## src/rtl/uart_receiver_if.sv

```systemverilog
// rtl/uart_receiver_if.sv - RX FIFO write port and status pulses of the UART receiver.
// UART_RX_PARITY_EN adds the parity_err pulse.
interface uart_receiver_if #(
    parameter int DATA_BITS = 8
);
    logic                 rf_full;
    logic                 rf_wrreq;
    logic [DATA_BITS-1:0] rf_data;
    logic                 frame_err;
    logic                 overrun;
`ifdef UART_RX_PARITY_EN
    logic                 parity_err;
`endif

    modport master (
        input  rf_full,
`ifdef UART_RX_PARITY_EN
        output parity_err,
`endif
        output rf_wrreq,
        output rf_data,
        output frame_err,
        output overrun
    );

    modport slave (
        output rf_full,
`ifdef UART_RX_PARITY_EN
        input  parity_err,
`endif
        input  rf_wrreq,
        input  rf_data,
        input  frame_err,
        input  overrun
    );
endinterface

```

## src/rtl/uart_receiver.sv

```systemverilog
// rtl/uart_receiver.sv - 16x-oversampled UART receive engine feeding the RX FIFO.
// UART_RX_PARITY_EN builds in an even-parity bit between data and stop.
module uart_receiver #(
    parameter int OVERSAMPLE = 16,
    parameter int DATA_BITS  = 8
) (
    input  logic            uart_clk,
    input  logic            rst,
    input  logic            uart_rxd_i,
    uart_receiver_if.master rf
);
    localparam int CW = $clog2(OVERSAMPLE);
    localparam int BW = $clog2(DATA_BITS);
    localparam logic [CW-1:0] CNT_MID  = CW'(OVERSAMPLE / 2 - 1);
    localparam logic [CW-1:0] CNT_END  = CW'(OVERSAMPLE - 1);
    localparam logic [BW-1:0] IDX_LAST = BW'(DATA_BITS - 1);

    typedef enum logic [2:0] {
        S_IDLE,
        S_START,
        S_DATA,
`ifdef UART_RX_PARITY_EN
        S_PARITY,
`endif
        S_STOP
    } state_t;

    state_t               state_q, state_d;
    logic [CW-1:0]        cnt_q, cnt_d;
    logic [BW-1:0]        bit_idx_q, bit_idx_d;
    logic [DATA_BITS-1:0] shift_q, shift_d;
    logic                 wrreq_q, wrreq_d;
    logic [DATA_BITS-1:0] data_q, data_d;
    logic                 ferr_q, ferr_d;
    logic                 ovr_q, ovr_d;
    logic                 rxd_meta_q, rxd_s_q, rxd_prev_q;
    logic                 fall;
`ifdef UART_RX_PARITY_EN
    logic                 par_bit_q, par_bit_d;
    logic                 perr_q, perr_d;
`endif

    // Synchronizer idles high so reset never looks like a start edge.
    always_ff @(posedge uart_clk or posedge rst) begin
        if (rst) begin
            rxd_meta_q <= 1'b1;
            rxd_s_q    <= 1'b1;
            rxd_prev_q <= 1'b1;
        end else begin
            rxd_meta_q <= uart_rxd_i;
            rxd_s_q    <= rxd_meta_q;
            rxd_prev_q <= rxd_s_q;
        end
    end

    assign fall = rxd_prev_q & ~rxd_s_q;

    always_ff @(posedge uart_clk or posedge rst) begin
        if (rst) begin
            state_q   <= S_IDLE;
            cnt_q     <= '0;
            bit_idx_q <= '0;
            shift_q   <= '0;
            wrreq_q   <= 1'b0;
            data_q    <= '0;
            ferr_q    <= 1'b0;
            ovr_q     <= 1'b0;
`ifdef UART_RX_PARITY_EN
            par_bit_q <= 1'b0;
            perr_q    <= 1'b0;
`endif
        end else begin
            state_q   <= state_d;
            cnt_q     <= cnt_d;
            bit_idx_q <= bit_idx_d;
            shift_q   <= shift_d;
            wrreq_q   <= wrreq_d;
            data_q    <= data_d;
            ferr_q    <= ferr_d;
            ovr_q     <= ovr_d;
`ifdef UART_RX_PARITY_EN
            par_bit_q <= par_bit_d;
            perr_q    <= perr_d;
`endif
        end
    end

    always_comb begin
        state_d   = state_q;
        cnt_d     = (cnt_q == CNT_END) ? '0 : cnt_q + 1'b1;
        bit_idx_d = bit_idx_q;
        shift_d   = shift_q;
        wrreq_d   = 1'b0;
        data_d    = data_q;
        ferr_d    = 1'b0;
        ovr_d     = 1'b0;
`ifdef UART_RX_PARITY_EN
        par_bit_d = par_bit_q;
        perr_d    = 1'b0;
`endif
        case (state_q)
            S_IDLE: begin
                cnt_d = '0;
                if (fall) state_d = S_START;
            end
            S_START: begin
                if (cnt_q == CNT_MID) begin
                    cnt_d     = '0;
                    bit_idx_d = '0;
                    state_d   = rxd_s_q ? S_IDLE : S_DATA;
                end
            end
            S_DATA: begin
                if (cnt_q == CNT_END) begin
                    shift_d   = {rxd_s_q, shift_q[DATA_BITS-1:1]};
                    bit_idx_d = bit_idx_q + 1'b1;
`ifdef UART_RX_PARITY_EN
                    if (bit_idx_q == IDX_LAST) state_d = S_PARITY;
`else
                    if (bit_idx_q == IDX_LAST) state_d = S_STOP;
`endif
                end
            end
`ifdef UART_RX_PARITY_EN
            S_PARITY: begin
                if (cnt_q == CNT_END) begin
                    par_bit_d = rxd_s_q;
                    state_d   = S_STOP;
                end
            end
`endif
            // Leave at mid-stop so a back-to-back start edge is not missed.
            S_STOP: begin
                if (cnt_q == CNT_END) begin
                    state_d = S_IDLE;
                    if (!rxd_s_q) begin
                        ferr_d = 1'b1;
                    end else if (rf.rf_full) begin
                        ovr_d = 1'b1;
                    end else begin
                        wrreq_d = 1'b1;
                        data_d  = shift_q;
`ifdef UART_RX_PARITY_EN
                        perr_d  = ^{shift_q, par_bit_q};
`endif
                    end
                end
            end
            default: state_d = S_IDLE;
        endcase
    end

    assign rf.rf_wrreq  = wrreq_q;
    assign rf.rf_data   = data_q;
    assign rf.frame_err = ferr_q;
    assign rf.overrun   = ovr_q;
`ifdef UART_RX_PARITY_EN
    assign rf.parity_err = perr_q;
`endif
endmodule

```

## src/flat_wrapper.sv

```systemverilog
// flat-port wrapper written by rule: the top's interface ports become plain ports
module uart_receiver_flat 
#(
    parameter int OVERSAMPLE = 16,
    parameter int DATA_BITS  = 8
)
  (uart_clk, rst, uart_rxd_i, rf_rf_full, rf_rf_wrreq, rf_rf_data, rf_frame_err, rf_overrun);
  uart_receiver_if #(.DATA_BITS(DATA_BITS)) rf_i ();
  input  logic uart_clk;
  input  logic rst;
  input  logic uart_rxd_i;
  input wire logic [$bits(rf_i.rf_full)-1:0] rf_rf_full;
  output wire logic [$bits(rf_i.rf_wrreq)-1:0] rf_rf_wrreq;
  output wire logic [$bits(rf_i.rf_data)-1:0] rf_rf_data;
  output wire logic [$bits(rf_i.frame_err)-1:0] rf_frame_err;
  output wire logic [$bits(rf_i.overrun)-1:0] rf_overrun;
  assign rf_i.rf_full = rf_rf_full;
  assign rf_rf_wrreq = rf_i.rf_wrreq;
  assign rf_rf_data = rf_i.rf_data;
  assign rf_frame_err = rf_i.frame_err;
  assign rf_overrun = rf_i.overrun;
  uart_receiver #(.OVERSAMPLE(OVERSAMPLE), .DATA_BITS(DATA_BITS)) u_core (.uart_clk(uart_clk), .rst(rst), .uart_rxd_i(uart_rxd_i), .rf(rf_i));
endmodule
```

## config.mk

```make
export PLATFORM = asap7
export DESIGN_NAME = uart_receiver_flat
export DESIGN_NICKNAME = d
export VERILOG_FILES = /design/src/rtl/uart_receiver_if.sv /design/src/rtl/uart_receiver.sv /design/src/flat_wrapper.sv
export SDC_FILE = /design/constraint.sdc
export NUM_CORES = 1
export LEC_CHECK = 0
export ABC_AREA = 1
export BUFFER_PORTS_ARGS = -buffer_cell BUFx2_ASAP7_75t_R
export CORE_MARGIN = 1
export CORE_UTILIZATION = 55
export CORNER = TC
export CTS_BUF_LIST = BUFx4_ASAP7_75t_R BUFx8_ASAP7_75t_R BUFx16f_ASAP7_75t_R
export DETAILED_ROUTE_END_ITERATION = 7
export HOLD_SLACK_MARGIN = 12.0
export PLACE_DENSITY_LB_ADDON = 0.05
export SETUP_SLACK_MARGIN = 2.0
export SLEW_MARGIN = 10
export SYNTH_ARGS = -nofsm -noshare
export SYNTH_HDL_FRONTEND = slang
export SYNTH_SLANG_ARGS = --single-unit
```

## constraint.sdc

```tcl
# times in ps, capacitances in fF
create_clock -name uart_clk -period 300 [get_ports uart_clk]
set_input_delay 15 -clock uart_clk [delete_from_list [all_inputs] [get_ports uart_clk]]
set_output_delay 15 -clock uart_clk [all_outputs]
set_load 1 [all_outputs]
```

* Word-level counts from Yosys, hierarchy flattened
Index checks and enable logic that the tools add are counted.
Cells by class: equal/unequal tests 11, add/sub/neg operators 2, bitwise gates (word level) 3, reductions and logical operators 6, muxes and demuxes 24
Operators with widths (number):
- 2-to-1 mux 3 bit | 7
- one-hot mux 3 bit (4 select lines) | 1
- 2-to-1 mux 1 bit | 11
- != test 2 x 1 -> 1 bit (second input constant) | 5
- 2-to-1 mux 4 bit | 2
- one-hot mux 4 bit (2 select lines) | 1
- equality test 3 x 2 -> 1 bit (second input constant) | 2
- one-hot mux 3 bit (2 select lines) | 1
- AND reduction 5 bit | 1
- adder 4 x 1 -> 4 bit (second input constant) | 1
- equality test 4 x 3 -> 1 bit (second input constant) | 1
- equality test 4 bit (second input constant) | 1
- AND reduction 4 bit | 1
- adder 3 x 1 -> 3 bit (second input constant) | 1
- equality test 3 x 1 -> 1 bit (second input constant) | 1
- equality test 3 bit (second input constant) | 1
- zero test 3 bit | 1
- AND reduction 3 bit | 1
- 2-to-1 mux 2 bit | 1
- inverter 1 bit | 2
- AND reduction 2 bit | 1
- nonzero test 2 bit | 1
- AND 1 bit | 1
Storage, ports and cells: bits of input ports 4, flip-flop bits (word level) 32, logic and storage cells 57, output and inout bits 11

* Depth between registers and ports, before layout
Gate-level depths: netlist of the first run.
word-level depth 4, mapped depth 7, mapped depth without buffers 7

* Worst setup path before layout of the first run
Ideal clock, no wire load.
kind register to register, from register u_core.cnt_q[0], to register u_core.bit_idx_q[1], arrival time 238.7 ps, data required time 278.6 ps, clock period less this slack 260.1 ps, path slack 39.9 ps, setup time 21.4 ps, stages on the path, launching flop included 8, path buffers 1, cells stage by stage DFFASRHQNx1 > NOR2x2 > NAND2x2 > INVx5 > NAND2x2 > BUFx6f > NAND3x1 > NAND2x2
On the way: cells in the longest elaborated chain, start to end 3, elaborated cells between the ends (all ways) 5, those cells by class 4 x eq/ne; 1 x reduce/logical
RTL lines:
- start, declared | line uart_receiver.sv:29 | logic [CW-1:0] cnt_q, cnt_d;
- start signal, assigned | line uart_receiver.sv:74 | cnt_q <= cnt_d;
- equality test 4 bit or equality test 4 x 3 -> 1 bit (tied branches) | line uart_receiver.sv:114, uart_receiver.sv:107
- != test 2 x 1 -> 1 bit (no line)
- AND reduction 3 bit (no line) *
- end signal, assigned | line uart_receiver.sv:75 | bit_idx_q <= bit_idx_d;
- end, declared | line uart_receiver.sv:30 | logic [BW-1:0] bit_idx_q, bit_idx_d;
Every way passes the cells marked *; elsewhere a longest branch is shown, timed or not. A chain may end at the register's enable or synchronous reset.

* Worst setup path in the final report of the first run
Ends and elaborated chain as after synthesis.

==> results of run 1 <==
==> Yosys cell counts, types with 3 or more instances <==
cell	count
OAI21x1	21
DFFASRHQNx1	31
AOI21x1	6
NAND2x1	19
AND2x2	3
NAND3x1	3
AND3x1	3
OA21x2	5
NAND2x2	4
AO21x1	4
NOR2x1	14
INVx1	29
==> routing by layer <==
metal / vias up / global-route usage, % / wire (µm)
M1: 560 / - / -
M5: 0 / 2.90 / 11
M7: - / 0 / 0
M4: 14 / 2.28 / 23
M6: 0 / 0 / 0
M3: 60 / 13.8 / 173
M2: 831 / 14.9 / 143
==> power by group <==
part,switching [W],internal [W]
Sequential,0.0000420,0.000180
Clock,0.0000425,0.0000433
Combinational,0.000143,0.000103
Total,0.000228,0.000326
==> sequential cells by signal (all words and copies together), names as in the netlist <==
name,cells
u_core.bit_idx_q,3
u_core.cnt_q,4
u_core.rf.frame_err,1
u_core.rf.overrun,1
u_core.rf.rf_data,8
u_core.rf.rf_wrreq,1
u_core.rxd_meta_q,1
u_core.rxd_prev_q,1
u_core.rxd_s_q,1
u_core.shift_q,8
u_core.state_q,2
==> cell type report <==
type | instances | area, µm² | area share (%)
well taps | 46 | 1.34 | 4.83
flip-flops and latches | 31 | 11.8 | 42.3
multi-input cells | 88 | 9.24 | 33.3
clock inverters | 2 | 0.131 | 0.473
repair buffers | 25 | 1.88 | 6.78
tie cells | 31 | 1.36 | 4.88
clock buffers | 6 | 0.685 | 2.47
inverters | 30 | 1.37 | 4.94
==> logic make-up after synthesis <==
kind of cell | share of synthesized area [%]
and+or+nand+nor | 21.5
AOI/OAI and AO/OA | 18.1
buffers and inverters | 8.38
DFF | 51.2
xor gates and xnor gates | 0.698
other | 0.190
==> worst min-delay path: stages <==
cell	delay, ps
BUFx2	15
BUFx2	17
INVx1	64
==> metrics by stage <==
step / instance area [µm²] / std cells / power, W
6_report: 27.8 / 259 / 0.000554
3_5_place_dp: 26.4 / 244 / 0.000471
5_1_grt: 27.8 / 259 / 0.000575
2_1_floorplan: 24.3 / 185 / 0.000434
3_3_place_gp: 26.4 / 244 / 0.000466
4_1_cts: 27.8 / 259 / 0.000557
==> how the worst min path moves through the flow <==
stage | end | slack (ps) | start
after floorplan | u_core.rxd_meta_q | 5 | uart_rxd_i
after global placement | u_core.rxd_meta_q | 21 | uart_rxd_i
after detailed placement | u_core.rxd_meta_q | 21 | uart_rxd_i
after CTS | u_core.rf.rf_wrreq | 15 | rst
after global routing | u_core.rf.rf_wrreq | 18 | rst
final | u_core.rf.rf_wrreq | 14 | rst
==> what timing repair did <==
action	CTS	global route
endpoints found under the hold margin	17	0
hold buffers	7	0
setup buffers	0	0
endpoints found under the setup margin	0	0
==> impl_metrics.toml, run 1 <==
[worst_setup_path]
slowest_delay_ps = 76
crit_fanout = 5
critical_path_depth = 7
rr_worst_depth = 7
crit_top_cell = "NAND2x1"
startpoint_type = "flop"
crit_slowest_cell = "DFFASRHQNx1"
endpoint_kind = "flop"
cp_top_family = "simple AND/OR/NAND/NOR gates"
startpoint = "u_core.cnt_q[0]"
worstPathCellList = "NOR2x2 > INVx1 > NOR2x1 > NAND2x1 > NAND2x1 > NAND2x1 > NAND2x2"
r2r_start = "u_core.cnt_q[0]"
required_ps = 337
worstSetupEndpoint = "u_core.bit_idx_q[1]"
cp_num_buf_inv = 1
r2r_end = "u_core.bit_idx_q[1]"
critPathKind = "flop to flop"
cp.arrival_ps = 294
setup.reg_to_reg.worst_slack_ps = 43

[synthesis]
synth-async-reset-ratio_pct = 100
ys_seq_area_share_pct = 51.2
ys_ff_latch = 31
synth_top_cell_by_area = "DFFASRHQNx1"
synth_top_area_share_pct = 51.2
synth-warning-count = 1
yosys.cell_types.count = 23
synthTopCellsByArea = "DFFASRHQNx1, OAI21x1, NAND2x1"
avgSynthCellArea_um2 = 0.148
synthCells = 155
ys.flop_type = "DFFASRHQNx1"
netlist_area_um2 = 23.0

[global_routing]
grt_pass1_vias = 1336
grt-ovfl-total = 0
grt_util_all_layers_pct = 6.88
grt_max_degree = 20
grt_pass1_wl_um = 599

[clocking]
cts_tree = "done"
cts.clk_slew.worst_paths_ps = 21
cts_inserted_buffers = 5
clock_sinks = 31
cts_resized = 0
cts-htree-levels = 2
clk_latency_ps = 54
cts_max_path_buffers = 2
cts_root_buffer = "BUFx4"

[place]
post-place-ws_ps = 44.0
io_buffers = 14
hpwl_um = 267
gp_congestion = 0.487

[cells_and_area]
syn_to_final_growth_pct = 20.9
final_util_pct = 69.6
antenna_cells = 0
drive_above_1_share_pct = 23.5
fin_nets = 216
fillers = 233
mostFrequentLayoutCells = "DFFASRHQNx1, TIEHIx1, INVx1, OAI21x1, BUFx2"

[sta]
finalSetupViolations = 0
grt_setup_unrepaired = "false"
hold_slack_ps = 13.7
skew_ps = 2.96
tns_ps = 0
fin_crit_sh_pct = 85.7
hold_viol_final = 0
slew_headroom_pct = 46.9
worstMarginPinSlew_ps = 170
setup_ws_ps = 42.9
period_needed_ps = 257
drv_slew = 0
max_freq_mhz = 3890

[die]
dieArea_um2 = 71.6
initial_utilization_pct = 57.5
pin_count = 15
die_w_um = 8.46
die_height_um = 8.46
core_area_um2 = 39.9
rows = 23

[power]
powerDensity_nw_per_um2 = 20000
p_leak_nw = 16.6
peakVddDrop_uv = 5630

[route]
drc = 0
drt_iter0_drc = 25
drt_first_pass_iters = 3
vias = 1465
wl_per_cell_um = 1.36
routed_via_density = 5.66
wl_um = 351
route.antenna.remaining_nets = 0

[min_path]
hold_path_class = "primary input to asynchronous set/reset pin"

[run_status]
status = "finished, final reports clean"

[job]
drv_cap = 0
Note: power is estimated with default switching activity, not from simulation.
==> run 2: changes to the inputs <==
- PLACE_DENSITY: unset -> 0.82
- PLACE_DENSITY_LB_ADDON: 0.05 -> unset
- SLEW_MARGIN: 10 -> unset
==> run 2 against run 1 <==
  * Register-to-register slack worse by 16 ps
  * Hold slack improved by 4.1 ps
  * Clock-buffer cell count unchanged
  * Critical path type unchanged
  * Utilization up 0.44 points
  * Clock skew increased by 0.10 ps
==> impl_metrics.toml, run 2 (synthesized netlist as in run 1, its figures left out) <==
[run_status]
status = "finished, final reports clean"

[die]
die_w_um = 8.46
die_height_um = 8.46
dieArea_um2 = 71.6
pin_count = 15
core_area_um2 = 39.9
initial_utilization_pct = 57.5
rows = 23

[sta]
drv_slew = 0
slew_headroom_pct = 58.4
tns_ps = 0
setup_ws_ps = 27.3
max_freq_mhz = 3670
grt_setup_unrepaired = "false"
hold_viol_final = 0
worstMarginPinSlew_ps = 133
fin_crit_sh_pct = 90.9
period_needed_ps = 273
skew_ps = 3.06
finalSetupViolations = 0

[cells_and_area]
final_util_pct = 70.0
mostFrequentLayoutCells = "DFFASRHQNx1, TIEHIx1, INVx1, BUFx2, OAI21x1"
syn_to_final_growth_pct = 21.7
fillers = 192
drive_above_1_share_pct = 24.2
fin_nets = 219
antenna_cells = 0

[worst_setup_path]
rr_worst_depth = 7
endpoint_kind = "flop"
startpoint_type = "flop"
crit_top_cell = "NAND2x2"
r2r_end = "u_core.bit_idx_q[1]"
cp_num_buf_inv = 1
worstPathCellList = "NOR2x1 > NAND2x2 > INVx5 > NAND2x2 > NAND2x1 > NAND2x1 > NAND2x2"
cp_top_family = "simple AND/OR/NAND/NOR gates"
slowest_delay_ps = 77
critPathKind = "flop to flop"
crit_slowest_cell = "DFFASRHQNx1"
required_ps = 336
cp.arrival_ps = 308
r2r_start = "u_core.cnt_q[2]"
setup.reg_to_reg.worst_slack_ps = 27
crit_fanout = 17

[clocking]
clock_sinks = 31
clk_latency_ps = 54
cts.clk_slew.worst_paths_ps = 19
cts_root_buffer = "BUFx4"
cts_max_path_buffers = 2
cts-htree-levels = 2
cts_inserted_buffers = 5
cts_tree = "done"

[route]
wl_um = 344
wl_m3_um = 181
wl_m4_um = 27
vias = 1401
drt_first_pass_iters = 3
route.antenna.remaining_nets = 0
wl_m2_um = 127
routed_via_density = 5.37
drc = 0
drt_iter0_drc = 27
top_layer = "M5"
wl_per_cell_um = 1.32

[power]
p_leak_nw = 16.8
powerDensity_nw_per_um2 = 19700
peakVddDrop_uv = 6200
total_power_w = 0.000552

[global_routing]
grt-ovfl-total = 0
grt_pass1_vias = 1403
grt_util_all_layers_pct = 6.82
grt_pass1_wl_um = 601
grt_max_degree = 18

[min_path]
hold_path_class = "primary input to flop"
min-delay-start = "rf_rf_full"
hold_end = "u_core.rf.overrun"
min_path_cells = 4

[place]
hpwl_um = 272
gp_congestion = 0.491
post-place-ws_ps = 28.9
io_buffers = 14

[job]
drv_cap = 0
[run 2: repair_timing]
action	in CTS	in global routing
hold buffers	8	0
endpoints found under the hold margin	15	0
setup buffers	0	0
resized for setup	0	0
[run 2: per-stage QoR]
stage	instance area, µm²	hold WS (ps)	instances
2_1_floorplan	24.3	4.62	185
3_3_place_gp	26.6	20.6	246
3_5_place_dp	26.6	20.5	246
4_1_cts	27.9	17.3	261
5_1_grt	27.9	16.7	261
6_report	27.9	17.7	261
[run 2: power by group]
part           internal (W)  switching (W)  leakage [nW]
sequential         0.000180      0.0000405          5.27
clock             0.0000420      0.0000389         0.887
combinational      0.000105       0.000145          10.7
total              0.000327       0.000225          16.8
[run 2: how the worst max path moves through the flow]
stage / from / endpoint / slack [ps] / cells after the start
2_1_floorplan: u_core.cnt_q[0] / u_core.bit_idx_q[1] / 40 / 7
3_3_place_gp: u_core.cnt_q[2] / u_core.bit_idx_q[2] / 37 / 7
3_5_place_dp: u_core.cnt_q[2] / u_core.bit_idx_q[1] / 29 / 7
4_1_cts: u_core.cnt_q[2] / u_core.bit_idx_q[2] / 29 / 7
5_1_grt: u_core.cnt_q[2] / u_core.bit_idx_q[1] / 13 / 7
6_report: u_core.cnt_q[2] / u_core.bit_idx_q[1] / 27 / 7
[run 2: final cells by class]
| cell class | instances | area, µm² | area share [%] |
|---|---|---|---|
| Clock buffer | 6 | 0.685 | 2.45 |
| Clock inverter | 1 | 0.0583 | 0.209 |
| Inverter | 30 | 1.37 | 4.91 |
| Multi-Input combinational cell | 88 | 9.24 | 33.1 |
| Sequential cell | 31 | 11.8 | 42.1 |
| Tap cell | 46 | 1.34 | 4.80 |
| Tie cell | 31 | 1.36 | 4.85 |
| Timing Repair Buffer | 28 | 2.13 | 7.62 |
[run 2: worst reg2reg max path, stage delays in order (launching register included)]
cell and delay (ps):
DFFASRHQNx1 77, NOR2x1 31, NAND2x2 27, INVx5 15, NAND2x2 30, NAND2x1 42
NAND2x1 20, NAND2x2 13
[run 2: layer usage]
layer | up-vias | GRT usage (%)
M6 | 0 | 0
M2 | 760 | 14.0
M5 | 0 | 2.77
M1 | 565 | -
M4 | 13 | 2.34
M7 | - | 0
M3 | 63 | 14.4
==> run 3: changes to the inputs <==
- ABC_AREA: 1 -> unset
- PLACE_DENSITY: 0.82 -> unset
- PLACE_DENSITY_LB_ADDON: unset -> 0.25
==> run 3 against run 2 <==
  * Global-route usage is 0.48 points lower
  * Area after synthesis is 8.8% lower
  * First-iteration DRC count is 30% lower
  * Clock power is 9.0% lower
  * Cell count is 6.9% lower
  * Via count is 5.4% lower
  * Critical path type unchanged
  * Critical endpoint unchanged
==> impl_metrics.toml, run 3 <==
[run_status]
status = "finished, final reports clean"

[route]
drt_first_pass_iters = 2
routed_via_density = 5.46
wl_m4_um = 23
vias = 1326
wl_m3_um = 156
wl_m2_um = 124
wl_per_cell_um = 1.28
wl_um = 311
drt_iter0_drc = 19
route.antenna.remaining_nets = 0
drc = 0

[worst_setup_path]
required_ps = 336
setup.reg_to_reg.worst_slack_ps = 26
worstSetupEndpoint = "u_core.bit_idx_q[1]"
r2r_start = "u_core.cnt_q[0]"
endpoint_kind = "flop"
crit_top_cell = "BUFx3"
crit_slowest_cell = "DFFASRHQNx1"
critPathKind = "flop to flop"
startpoint = "u_core.cnt_q[0]"
worstPathCellList = "BUFx3 > OR3x1 > BUFx3 > OR4x1 > NAND2x1 > AND3x1"
r2r_end = "u_core.bit_idx_q[1]"
cp.arrival_ps = 310
startpoint_type = "flop"
crit_fanout = 5
slowest_delay_ps = 71
rr_worst_depth = 6

[synthesis]
yosys.cell_types.count = 25
synthTopCellsByArea = "DFFASRHQNx1, NAND2x1, OA21x2"
synthCells = 137
synth.most_common_cell = "DFFASRHQNx1"
synth_top_cell_by_area = "DFFASRHQNx1"
synth-async-reset-ratio_pct = 100
ys_seq_area_share_pct = 56.1
synth-warning-count = 1
netlist_area_um2 = 20.9
synth_top_area_share_pct = 56.1
synth-compound-area-share_pct = 13.8
synth_comb_area_leader = "simple AND/OR/NAND/NOR gates"
avgSynthCellArea_um2 = 0.153
synth_common_cells = "DFFASRHQNx1, INVx1, NAND2x1"
synthSimpleGateAreaFrac_pct = 19.2
ys.flop_type = "DFFASRHQNx1"
synth_xor_xnor_area_share_pct = 0.766
synthAdderAreaFrac_pct = 0
ys_ff_latch = 31

[power]
p_leak_nw = 17.2
powerDensity_nw_per_um2 = 9750
peakVddDrop_uv = 3970
total_power_w = 0.000251

[sta]
hold_viol_final = 0
tns_ps = 0
drv_slew = 0
max_freq_mhz = 3650
grt_setup_unrepaired = "false"
skew_ps = 2.94
finalSetupViolations = 0
fin_crit_sh_pct = 91.4
slew_headroom_pct = 69.7
worstMarginPinSlew_ps = 97.0
period_needed_ps = 274
hold_slack_ps = 17.1

[die]
rows = 22
die_height_um = 8.17
dieArea_um2 = 66.7
die_w_um = 8.17
pin_count = 15
initial_utilization_pct = 57.8
core_area_um2 = 36.2

[clocking]
clk_latency_ps = 54
cts-htree-levels = 2
cts_root_buffer = "BUFx4"
cts_setup_buffers = 0
clock_sinks = 31
cts_inserted_buffers = 5
cts.clk_slew.worst_paths_ps = 20
cts_max_path_buffers = 2
cts_tree = "done"

[cells_and_area]
final_util_pct = 71.0
drive_above_1_share_pct = 32.7
mostFrequentLayoutCells = "DFFASRHQNx1, TIEHIx1, INVx1, BUFx2, NAND2x1"
antenna_cells = 0
fin_nets = 202
final_cell_area_um2 = 25.7
fillers = 182
syn_to_final_growth_pct = 22.8

[min_path]
hold_path_class = "primary input to asynchronous set/reset pin"

[place]
gp_congestion = 0.512
placed_area_um2 = 24.3
hpwl_um = 224
io_buffers = 14

[global_routing]
grt-ovfl-total = 0
grt_max_degree = 24
grt_pass1_vias = 1243
grt_pass1_wl_um = 546
grt_util_all_layers_pct = 6.34

[job]
drv_cap = 0
## run 3: cell types whose count changed in the layout (fill, tap and decap cells not counted), sizes merged, moves of 3 or more
| cell | previous run | this run |
|---|---|---|
| NOR2 | 15 | 2 |
| OAI21 | 21 | 3 |
| OR3 | 1 | 4 |
| OA21 | 5 | 16 |
| OR4 | 1 | 5 |
| BUF | 34 | 37 |
| NAND2 | 23 | 20 |
| NAND3 | 3 | 0 |
| AOI21 | 6 | 1 |
## run 3: critical path: cells and delay by family, from the launching register on
kind | cells | cell delay [ps]
flip-flops | 1 | 71
AND/OR/NAND/NOR | 4 | 123
buffers and inverters | 2 | 61
## run 3: layout make-up
class	instances	area, µm²	share of cell area [%]
flip-flops and latches	31	11.8	45.7
multi-input cells	71	7.06	27.4
repair buffers	32	2.45	9.52
tie cells	31	1.36	5.27
well taps	44	1.28	4.99
inverters	26	1.14	4.42
clock buffers	5	0.510	1.98
clock inverters	3	0.175	0.680
## run 3: how the worst min path moves through the flow
stage	startpoint	endpoint	slack [ps]	depth (start not counted)
floorplan	uart_rxd_i	u_core.rxd_meta_q	5	0
global placement	uart_rxd_i	u_core.rxd_meta_q	20	1
detailed placement	uart_rxd_i	u_core.rxd_meta_q	21	1
CTS	rst	u_core.rf.frame_err	17	5
global route	rst	u_core.rf.frame_err	17	5
finish	rst	u_core.rf.frame_err	17	5
## run 3: cell families (layout without fill, tap and decap cells)
family,Yosys count,count (layout)
AO/OA/AOI/OAI,27,27
XOR/XNOR,1,1
AND/OR/NAND/NOR,43,43
buffers and inverters,34,66
other,1,31
flip-flops,31,31
## run 3: stage by stage
stage / setup WS [ps] / instances
final: 25.8 / 243
after global routing: 20.4 / 243
after CTS: 27.3 / 243
after detailed placement: 28.9 / 225
after global placement: 32.8 / 225
after floorplan: 29.4 / 167
## run 3: what timing repair did
item | 4_1_cts | 5_1_grt
hold endpoints to repair | 10 | 0
gates resized for setup | 0 | 0
endpoints found under the setup margin | 0 | 0
hold buffers | 10 | 0
## run 3: metal layers
metal  GRT usage (%)  up-vias  share of wire [%]
M7                 0        -                  0
M5              1.88        0                2.3
M2              14.2      732                 40
M3              12.5       60                 50
M4              2.60        9                7.4
M1                 -      525                  -
M6                 0        0                  0
## run 3: where the power goes
part / switching [W] / total (W) / internal (W)
Clock: 0.0000410 / 0.0000736 / 0.0000326
Sequential: 0.0000113 / 0.000109 / 0.0000980
Combinational: 0.0000330 / 0.0000676 / 0.0000347
Total: 0.0000853 / 0.000251 / 0.000165
